[src/rtl/udp_mux_sched_pkg.sv]
// rtl/udp_mux_sched_pkg.sv - shared types and helpers for the UDP TX mux scheduler
package udp_mux_sched_pkg;

  // Frame-level scheduler states
  typedef enum logic [1:0] {
    IDLE  = 2'd0,
    GRANT = 2'd1,
    FRAME = 2'd2
  } sched_state_t;

  // Width of a saturating counter that must be able to hold stall_cycles itself
  function automatic int stall_cnt_width(input int stall_cycles);
    int w;
    w = $clog2(stall_cycles + 1);
    return (w < 1) ? 1 : w;
  endfunction

endpackage

[src/rtl/rr_priority_pick.sv]
// rtl/rr_priority_pick.sv - combinational round-robin / fixed-priority requester pick
module rr_priority_pick #(
  parameter int N  = 2,
  parameter int IW = $clog2(N)
) (
  input  logic [N-1:0]  i_req,
  input  logic [IW-1:0] i_ptr,
  input  logic          i_round_robin,
  output logic [IW-1:0] o_winner,
  output logic          o_found
);

  logic [N-1:0] w_above;
  logic         w_any_above;

  // Rotating mode prefers the lowest requester above the last grant, else wraps to the lowest overall
  always_comb begin
    w_above = '0;
    for (int k = 0; k < N; k++) begin
      w_above[k] = i_req[k] && (k > int'(i_ptr));
    end
    w_any_above = |w_above;
    o_found     = |i_req;
    o_winner    = '0;
    for (int k = N - 1; k >= 0; k--) begin
      if (i_round_robin && w_any_above) begin
        if (w_above[k]) o_winner = IW'(k);
      end else if (i_req[k]) begin
        o_winner = IW'(k);
      end
    end
  end

endmodule

[src/rtl/udp_mux_scheduler.sv]
// rtl/udp_mux_scheduler.sv - frame-level enable/select scheduler for the UDP TX mux
module udp_mux_scheduler
  import udp_mux_sched_pkg::*;
#(
  parameter int S_COUNT      = 2,
  parameter int ROUND_ROBIN  = 1,
  parameter int STALL_CYCLES = 1024
) (
  input  logic                       clk,
  input  logic                       reset,
  input  logic [S_COUNT-1:0]         req_hdr_valid,
  input  logic                       m_hdr_valid,
  input  logic                       m_hdr_ready,
  input  logic                       m_tvalid,
  input  logic                       m_tready,
  input  logic                       m_tlast,
  output logic                       enable,
  output logic [$clog2(S_COUNT)-1:0] select,
  output logic [S_COUNT-1:0]         grant_onehot,
  output logic                       busy,
  output logic                       frame_done,
  output logic                       stall_o
);

  localparam int                   SEL_W     = $clog2(S_COUNT);
  localparam int                   CNT_W     = stall_cnt_width(STALL_CYCLES);
  localparam logic [CNT_W-1:0]     STALL_MAX = CNT_W'(STALL_CYCLES);
  localparam logic [SEL_W-1:0]     LAST_IDX  = SEL_W'(S_COUNT - 1);
  localparam logic [S_COUNT-1:0]   ONE_HOT0  = S_COUNT'(1);

  sched_state_t       r_state, w_state_nxt;
  logic [SEL_W-1:0]   r_ptr, w_ptr_nxt;
  logic               r_ptr_valid, w_ptr_valid_nxt;
  logic               r_enable, w_enable_nxt;
  logic [SEL_W-1:0]   r_select, w_select_nxt;
  logic [S_COUNT-1:0] r_grant, w_grant_nxt;
  logic               r_busy, w_busy_nxt;
  logic               r_frame_done, w_frame_done_nxt;
  logic               r_stall_o, w_stall_o_nxt;
  logic               r_hdr_seen, w_hdr_seen_nxt;
  logic               r_last_seen, w_last_seen_nxt;
  logic [CNT_W-1:0]   r_stall_cnt, w_stall_cnt_nxt;

  logic               w_hdr_hs, w_last_hs, w_beat_hs, w_complete;
  logic [SEL_W-1:0]   w_ptr_eff, w_winner;
  logic               w_found;

  assign w_hdr_hs  = m_hdr_valid & m_hdr_ready;
  assign w_beat_hs = m_tvalid & m_tready;
  assign w_last_hs = w_beat_hs & m_tlast;

  // Before the first grant the pointer acts as "last index" so the first rotating pick starts at 0
  assign w_ptr_eff = r_ptr_valid ? r_ptr : LAST_IDX;

  rr_priority_pick #(
    .N  (S_COUNT),
    .IW (SEL_W)
  ) u_pick (
    .i_req         (req_hdr_valid),
    .i_ptr         (w_ptr_eff),
    .i_round_robin (ROUND_ROBIN != 0),
    .o_winner      (w_winner),
    .o_found       (w_found)
  );

  assign w_complete = (r_state != IDLE) &&
                      (r_hdr_seen  || w_hdr_hs) &&
                      (r_last_seen || w_last_hs);

  // Next-state, grant bookkeeping and stall watchdog; every output is a register fed from here
  always_comb begin
    w_state_nxt      = r_state;
    w_ptr_nxt        = r_ptr;
    w_ptr_valid_nxt  = r_ptr_valid;
    w_enable_nxt     = r_enable;
    w_select_nxt     = r_select;
    w_grant_nxt      = r_grant;
    w_busy_nxt       = r_busy;
    w_frame_done_nxt = 1'b0;
    w_stall_o_nxt    = 1'b0;
    w_hdr_seen_nxt   = r_hdr_seen;
    w_last_seen_nxt  = r_last_seen;
    w_stall_cnt_nxt  = '0;

    case (r_state)
      IDLE: begin
        if (w_found) begin
          w_state_nxt     = GRANT;
          w_enable_nxt    = 1'b1;
          w_select_nxt    = w_winner;
          w_grant_nxt     = ONE_HOT0 << w_winner;
          w_busy_nxt      = 1'b1;
          w_ptr_nxt       = w_winner;
          w_ptr_valid_nxt = 1'b1;
        end
      end
      GRANT, FRAME: begin
        if (w_hdr_hs)  w_hdr_seen_nxt  = 1'b1;
        if (w_last_hs) w_last_seen_nxt = 1'b1;
        if (w_complete) begin
          w_state_nxt      = IDLE;
          w_enable_nxt     = 1'b0;
          w_busy_nxt       = 1'b0;
          w_grant_nxt      = '0;
          w_frame_done_nxt = 1'b1;
          w_hdr_seen_nxt   = 1'b0;
          w_last_seen_nxt  = 1'b0;
        end else if ((r_state == GRANT) && w_hdr_hs) begin
          w_state_nxt  = FRAME;
          w_enable_nxt = 1'b0;
        end
      end
      default: begin
        w_state_nxt  = IDLE;
        w_enable_nxt = 1'b0;
        w_busy_nxt   = 1'b0;
        w_grant_nxt  = '0;
      end
    endcase

    // Watchdog only runs once the header has gone out and the frame is still open
    if ((STALL_CYCLES != 0) && (r_state != IDLE) && r_hdr_seen && !w_complete && !w_beat_hs) begin
      if (r_stall_cnt != STALL_MAX) begin
        w_stall_cnt_nxt = r_stall_cnt + CNT_W'(1);
        w_stall_o_nxt   = (r_stall_cnt + CNT_W'(1)) == STALL_MAX;
      end else begin
        w_stall_cnt_nxt = r_stall_cnt;
      end
    end
  end

  // State and output registers with synchronous reset
  always_ff @(posedge clk) begin
    if (reset) begin
      r_state      <= IDLE;
      r_ptr        <= '0;
      r_ptr_valid  <= 1'b0;
      r_enable     <= 1'b0;
      r_select     <= '0;
      r_grant      <= '0;
      r_busy       <= 1'b0;
      r_frame_done <= 1'b0;
      r_stall_o    <= 1'b0;
      r_hdr_seen   <= 1'b0;
      r_last_seen  <= 1'b0;
      r_stall_cnt  <= '0;
    end else begin
      r_state      <= w_state_nxt;
      r_ptr        <= w_ptr_nxt;
      r_ptr_valid  <= w_ptr_valid_nxt;
      r_enable     <= w_enable_nxt;
      r_select     <= w_select_nxt;
      r_grant      <= w_grant_nxt;
      r_busy       <= w_busy_nxt;
      r_frame_done <= w_frame_done_nxt;
      r_stall_o    <= w_stall_o_nxt;
      r_hdr_seen   <= w_hdr_seen_nxt;
      r_last_seen  <= w_last_seen_nxt;
      r_stall_cnt  <= w_stall_cnt_nxt;
    end
  end

  assign enable       = r_enable;
  assign select       = r_select;
  assign grant_onehot = r_grant;
  assign busy         = r_busy;
  assign frame_done   = r_frame_done;
  assign stall_o      = r_stall_o;

endmodule

[config.mk]
export PLATFORM = ihp-sg13g2
export DESIGN_NAME = udp_mux_scheduler
export DESIGN_NICKNAME = d
export VERILOG_FILES = /design/src/rtl/udp_mux_sched_pkg.sv /design/src/rtl/rr_priority_pick.sv /design/src/rtl/udp_mux_scheduler.sv
export SDC_FILE = /design/constraint.sdc
export NUM_CORES = 1
export LEC_CHECK = 0
export ABC_AREA = 1
export BUFFER_PORTS_ARGS = -buffer_cell sg13g2_buf_2
export CAP_MARGIN = 25
export CELL_PAD_IN_SITES_DETAIL_PLACEMENT = 1
export CELL_PAD_IN_SITES_GLOBAL_PLACEMENT = 1
export CORE_UTILIZATION = 45
export CTS_BUF_LIST = sg13g2_buf_8
export DETAILED_ROUTE_END_ITERATION = 6
export MAX_ROUTING_LAYER = Metal4
export PLACE_DENSITY_LB_ADDON = 0.3
export SETUP_SLACK_MARGIN = 0.3
export SYNTH_ARGS = -nofsm -noshare
export SYNTH_HDL_FRONTEND = slang
export SYNTH_HIERARCHICAL = 1
export SYNTH_SLANG_ARGS = --single-unit
[constraint.sdc]
create_clock -name clk -period 1.01 [get_ports clk]
set_input_delay 0.303 -clock clk [delete_from_list [all_inputs] [get_ports clk]]
set_output_delay 0.303 -clock clk [all_outputs]
set_load 0.03 [all_outputs]
==> impl_metrics.py, run 1 <==
metrics = {
    "status": {
        "status": "aborted with a tool error",
        "stop_stage": "5_1_grt",
        "firstError": "[ERROR DPL-0033] detailed placement checks failed during check placement.",
    },
    "cts": {
        "cts.htree.levels": 2,
        "clock_path_buffers": 2,
        "clock_sinks": 22,
        "ctsHoldBuffers": 0,
        "numCtsBuffers": 5,
        "root_buffer": "buf_8",
    },
    "logic_synthesis": {
        "synth_top_area_share_pct": 56.3,
        "synth.largest_area_cell": "dfrbpq_1",
        "yosys_most_used_dff": "dfrbpq_1",
        "yosysWarnings": 4,
        "synth.area.top_cells": "dfrbpq_1, nor2_1, nand2_1",
        "ys_types": 21,
        "syn_inst": 124,
        "yosysMostFrequentCell": "dfrbpq_1",
        "synth_seq_cells": 22,
        "synthTopCellsByCount": "dfrbpq_1, nor2_1, inv_1, nand2_1, nor3_1",
        "synth_area_mm2": 0.00191,
        "yosysSeqAreaShare_pct": 56.3,
        "syn_avg_cell_area_um2": 15.4,
    },
    "die": {
        "fp.dieW_um": 100,
        "pin_count": 16,
        "initial_core_util_pct": 48.8,
        "die_y_um": 100,
        "row_count": 16,
    },
    "placed_design": {
        "dp_cells": 168,
        "place_congestion": 0.586,
        "portBuffers": 15,
        "dp_worst_setup_slack_ns": -0.0328,
        "dp_hpwl_um": 2700,
    },
    "sta": {
        "worst_endpoint_kind": "register input",
        "worst_endpoint": "r_stall_cnt[10]$_SDFFE_PP0P_/D",
    },
    "global_route": {
        "antenna_found_initial": 0,
        "grt_max_degree": 9,
    },
}
## metrics by stage
step,instance area (um2),setup TNS (ns)
floorplan,2110,0
CTS,3040,0
detailed placement,2300,-0.0891
global placement,2300,0
## cell families after synthesis
logic type | synth area share, %
simple gates | 31.1
flops | 56.3
buf+inv | 5.97
compound gates | 5.50
xor+xnor | 0.758
other cells | 0.379
## timing repair
item	4_1_cts
hold endpoints to repair	0
setup endpoints to repair	29
pin swaps	15
setup buffers	24
resized for setup	73
==> run 2: changes to the inputs <==
- CELL_PAD_IN_SITES_DETAIL_PLACEMENT: 1 -> default
- CELL_PAD_IN_SITES_GLOBAL_PLACEMENT: 1 -> default
- CORE_AREA: default -> 18 18 109 112
- CORE_UTILIZATION: 45 -> default
- CTS_BUF_LIST: sg13g2_buf_8 -> default
- DIE_AREA: default -> 0 0 127 130
- MAX_ROUTING_LAYER: Metal4 -> default
- PLACE_DENSITY_LB_ADDON: 0.3 -> 0.15
- SETUP_SLACK_MARGIN: 0.3 -> default
==> run 2 against run 1 <==
The flow now finishes without violations. Synthesized cell count stayed put. Area after synthesis is the same.
==> impl_metrics.py, run 2 <==
metrics = {
    "logic_synthesis": {
        "syn_inst": 124,
        "synth.largest_area_cell": "dfrbpq_1",
        "yosys_most_used_dff": "dfrbpq_1",
        "yosysWarnings": 4,
        "yosysMostFrequentCell": "dfrbpq_1",
        "synth_seq_cells": 22,
        "ys_types": 21,
        "syn_avg_cell_area_um2": 15.4,
        "synth_top_area_share_pct": 56.3,
        "yosysSeqAreaShare_pct": 56.3,
        "synth.area.top_cells": "dfrbpq_1, nor2_1, nand2_1",
        "synth_area_mm2": 0.00191,
        "synthTopCellsByCount": "dfrbpq_1, nor2_1, inv_1, nand2_1, nor3_1",
    },
    "hold_path": {
        "worst_hold_path_type": "reg2reg",
    },
    "die": {
        "pin_count": 16,
        "initial_core_util_pct": 23.3,
        "core_area_mm2": 0.00823,
        "nWellTaps": 0,
        "row_count": 24,
        "dieArea_mm2": 0.0165,
        "die_y_um": 130,
        "fp.dieW_um": 127,
    },
    "final_layout": {
        "antenna_cells": 0,
        "largest_reg_flops": 11,
        "final_common_cell": "tiehi",
        "drive_above_1_share_pct": 19.0,
        "final_nets": 188,
        "syn_to_final_growth_pct": 25.0,
        "final_cell_mix": "tiehi, dfrbpq_1, inv_1",
        "utilization_pct": 29.1,
        "top_register": "r_stall_cnt",
    },
    "status": {
        "status": "completed",
    },
    "drt": {
        "via_per_inst": 4.93,
        "first_pass_iters": 4,
        "wl_metal3_um": 1330,
        "drc": 0,
        "drt-total-wl_um": 3030,
        "ant_nets": 0,
        "top_layer_used": "Metal4",
        "wire_per_inst_um": 16.9,
        "wl_metal2_um": 1650,
        "drt_iter0_drc": 36,
        "num_vias": 883,
        "metal4_length_um": 48,
    },
    "sta": {
        "slew_violations": 0,
        "setup_viol": 0,
        "grt_setup_unrepaired": "true",
        "hold_ws_ns": 0.303,
        "worst_pin_slew_ns": 0.161,
        "relSlewSlack_pct": 93.6,
        "period_minus_slack_ns": 0.935,
        "max_freq_mhz": 1070,
        "clock_skew_ns": 0.00328,
        "drv_fanout": 0,
        "timing.final.crit_share_pct": 92.6,
        "hold_viol_final": 0,
    },
    "global_route": {
        "antenna_found_initial": 0,
        "overflow": 0,
        "grt_pass1_wl_um": 5260,
        "grt_pass1_vias": 937,
        "grt_max_degree": 9,
        "groute.usage.overall_pct": 2.95,
    },
    "critical_path": {
        "worstPathCellList": "nand2_1, nor3_2, nand2_2, nor3_2, nor2_1, nor2_1",
        "cpMaxStageDelayCell": "dfrbpq_1",
        "end_kind": "flop",
        "crit_end": "r_stall_cnt[9]",
        "path_max_fanout": 4,
        "r2r-start": "r_stall_cnt[3]",
        "r2r-end": "r_stall_cnt[9]",
        "cp-start-kind": "flop",
        "criticalPathCategory": "reg2reg",
        "r2r_cells": 6,
        "critPathArrivalTime_ns": 1.01,
        "cp.depth": 6,
        "crit_start": "r_stall_cnt[3]",
        "path_buf_inv": 0,
        "r2r_setup_slack_ns": 0.08,
        "cp.required_ns": 1.08,
        "max_stage_delay_ns": 0.22,
        "cp_top_family": "simple AND/OR/NAND/NOR gates",
    },
    "cts": {
        "clock_sinks": 22,
        "cts_tree": "done",
        "root_buffer": "buf_4",
        "numCtsBuffers": 5,
        "clk_pin_slew_ns": 0.05,
        "clock_path_buffers": 2,
        "cts.htree.levels": 2,
        "clk-insertion-delay-late_ns": 0.19,
    },
    "pwr": {
        "p_comb_share_pct": 7.1,
        "leakagePower_nw": 368,
        "power.switching_mw": 0.290,
        "clockPowerShare_pct": 22.6,
        "power.share.sequential_pct": 70.2,
        "sw_frac_of_total_pct": 16.7,
        "peakVddDrop_v": 0.00466,
        "internal-power_mw": 1.44,
        "powerDensity_mw_per_mm2": 724,
    },
    "placed_design": {
        "place_congestion": 0.475,
        "portBuffers": 15,
        "dp_hpwl_um": 2450,
    },
    "flow_run": {
        "maxCapViolations": 0,
    },
}
-- run 2: cell counts after synthesis --
Identical to the previous run, type by type.
-- run 2: through the flow --
stage                     setup slack [ns]  instance area (um2)  setup TNS [ns]  instances  power [mW]
after global placement             -0.0193                 2280         -0.0806        171        1.36
after detailed placement           -0.0628                 2280          -0.255        171        1.36
after CTS                           0.0610                 2370               0        178        1.76
final                               0.0752                 2390               0        179        1.73
after global routing               -0.0148                 2390         -0.0148        179        1.81
after floorplan                     0.0963                 2070               0        146        1.31
-- run 2: metal layers --
layer	vias up	global-route usage, %
Metal1	504	-
Metal2	366	7.36
Metal3	13	4.69
Metal4	0	0
Metal5	-	0
-- run 2: what timing repair did --
action	in CTS	in global routing
setup endpoints to repair	0	9
setup buffers	0	1
hold buffers	0	0
gates resized for setup	0	6
-- run 2: power groups by stage --
| stage | Clock, mW | Sequential [mW] | Combinational (mW) |
|---|---|---|---|
| 2_1_floorplan | 0 | 1.25 | 0.0616 |
| 3_3_place_gp | 0 | 1.23 | 0.125 |
| 3_5_place_dp | 0 | 1.23 | 0.125 |
| 4_1_cts | 0.415 | 1.22 | 0.125 |
| 5_1_grt | 0.453 | 1.22 | 0.141 |
| 6_report | 0.392 | 1.22 | 0.124 |
-- run 2: how the worst min path moves through the flow --
| stage | from | end | slack (ns) | cells after the start |
|---|---|---|---|---|
| 2_1_floorplan | r_stall_cnt[0] | r_stall_cnt[0] | 0.26 | 1 |
| 3_3_place_gp | r_ptr_valid | r_ptr_valid | 0.29 | 2 |
| 3_5_place_dp | grant_onehot[1] | grant_onehot[1] | 0.29 | 2 |
| 4_1_cts | grant_onehot[1] | grant_onehot[1] | 0.31 | 2 |
| 5_1_grt | grant_onehot[1] | grant_onehot[1] | 0.32 | 2 |
| 6_report | grant_onehot[1] | grant_onehot[1] | 0.30 | 2 |
-- run 2: logic make-up after synthesis --
logic type,synth area share (%)
flops,56.3
compound gates,5.50
buf+inv,5.97
other cells,0.379
xor+xnor,0.758
simple gates,31.1
-- run 2: worst register-to-register path: cells and delay by family (launching register included) --
kind             cells  stage delay [ns]
and+or+nand+nor      6             0.60
DFF                  1             0.22
-- run 2: cell type report --
class / instances / area, um2
clock buffers: 5 / 72.6
clock inverters: 2 / 10.9
fillers: 574 / 5840
inverters: 19 / 109
multi-input cells: 81 / 729
flip-flops and latches: 22 / 1080
tie cells: 23 / 167
repair buffers: 27 / 223
Note: power is estimated with default switching activity, not from simulation.
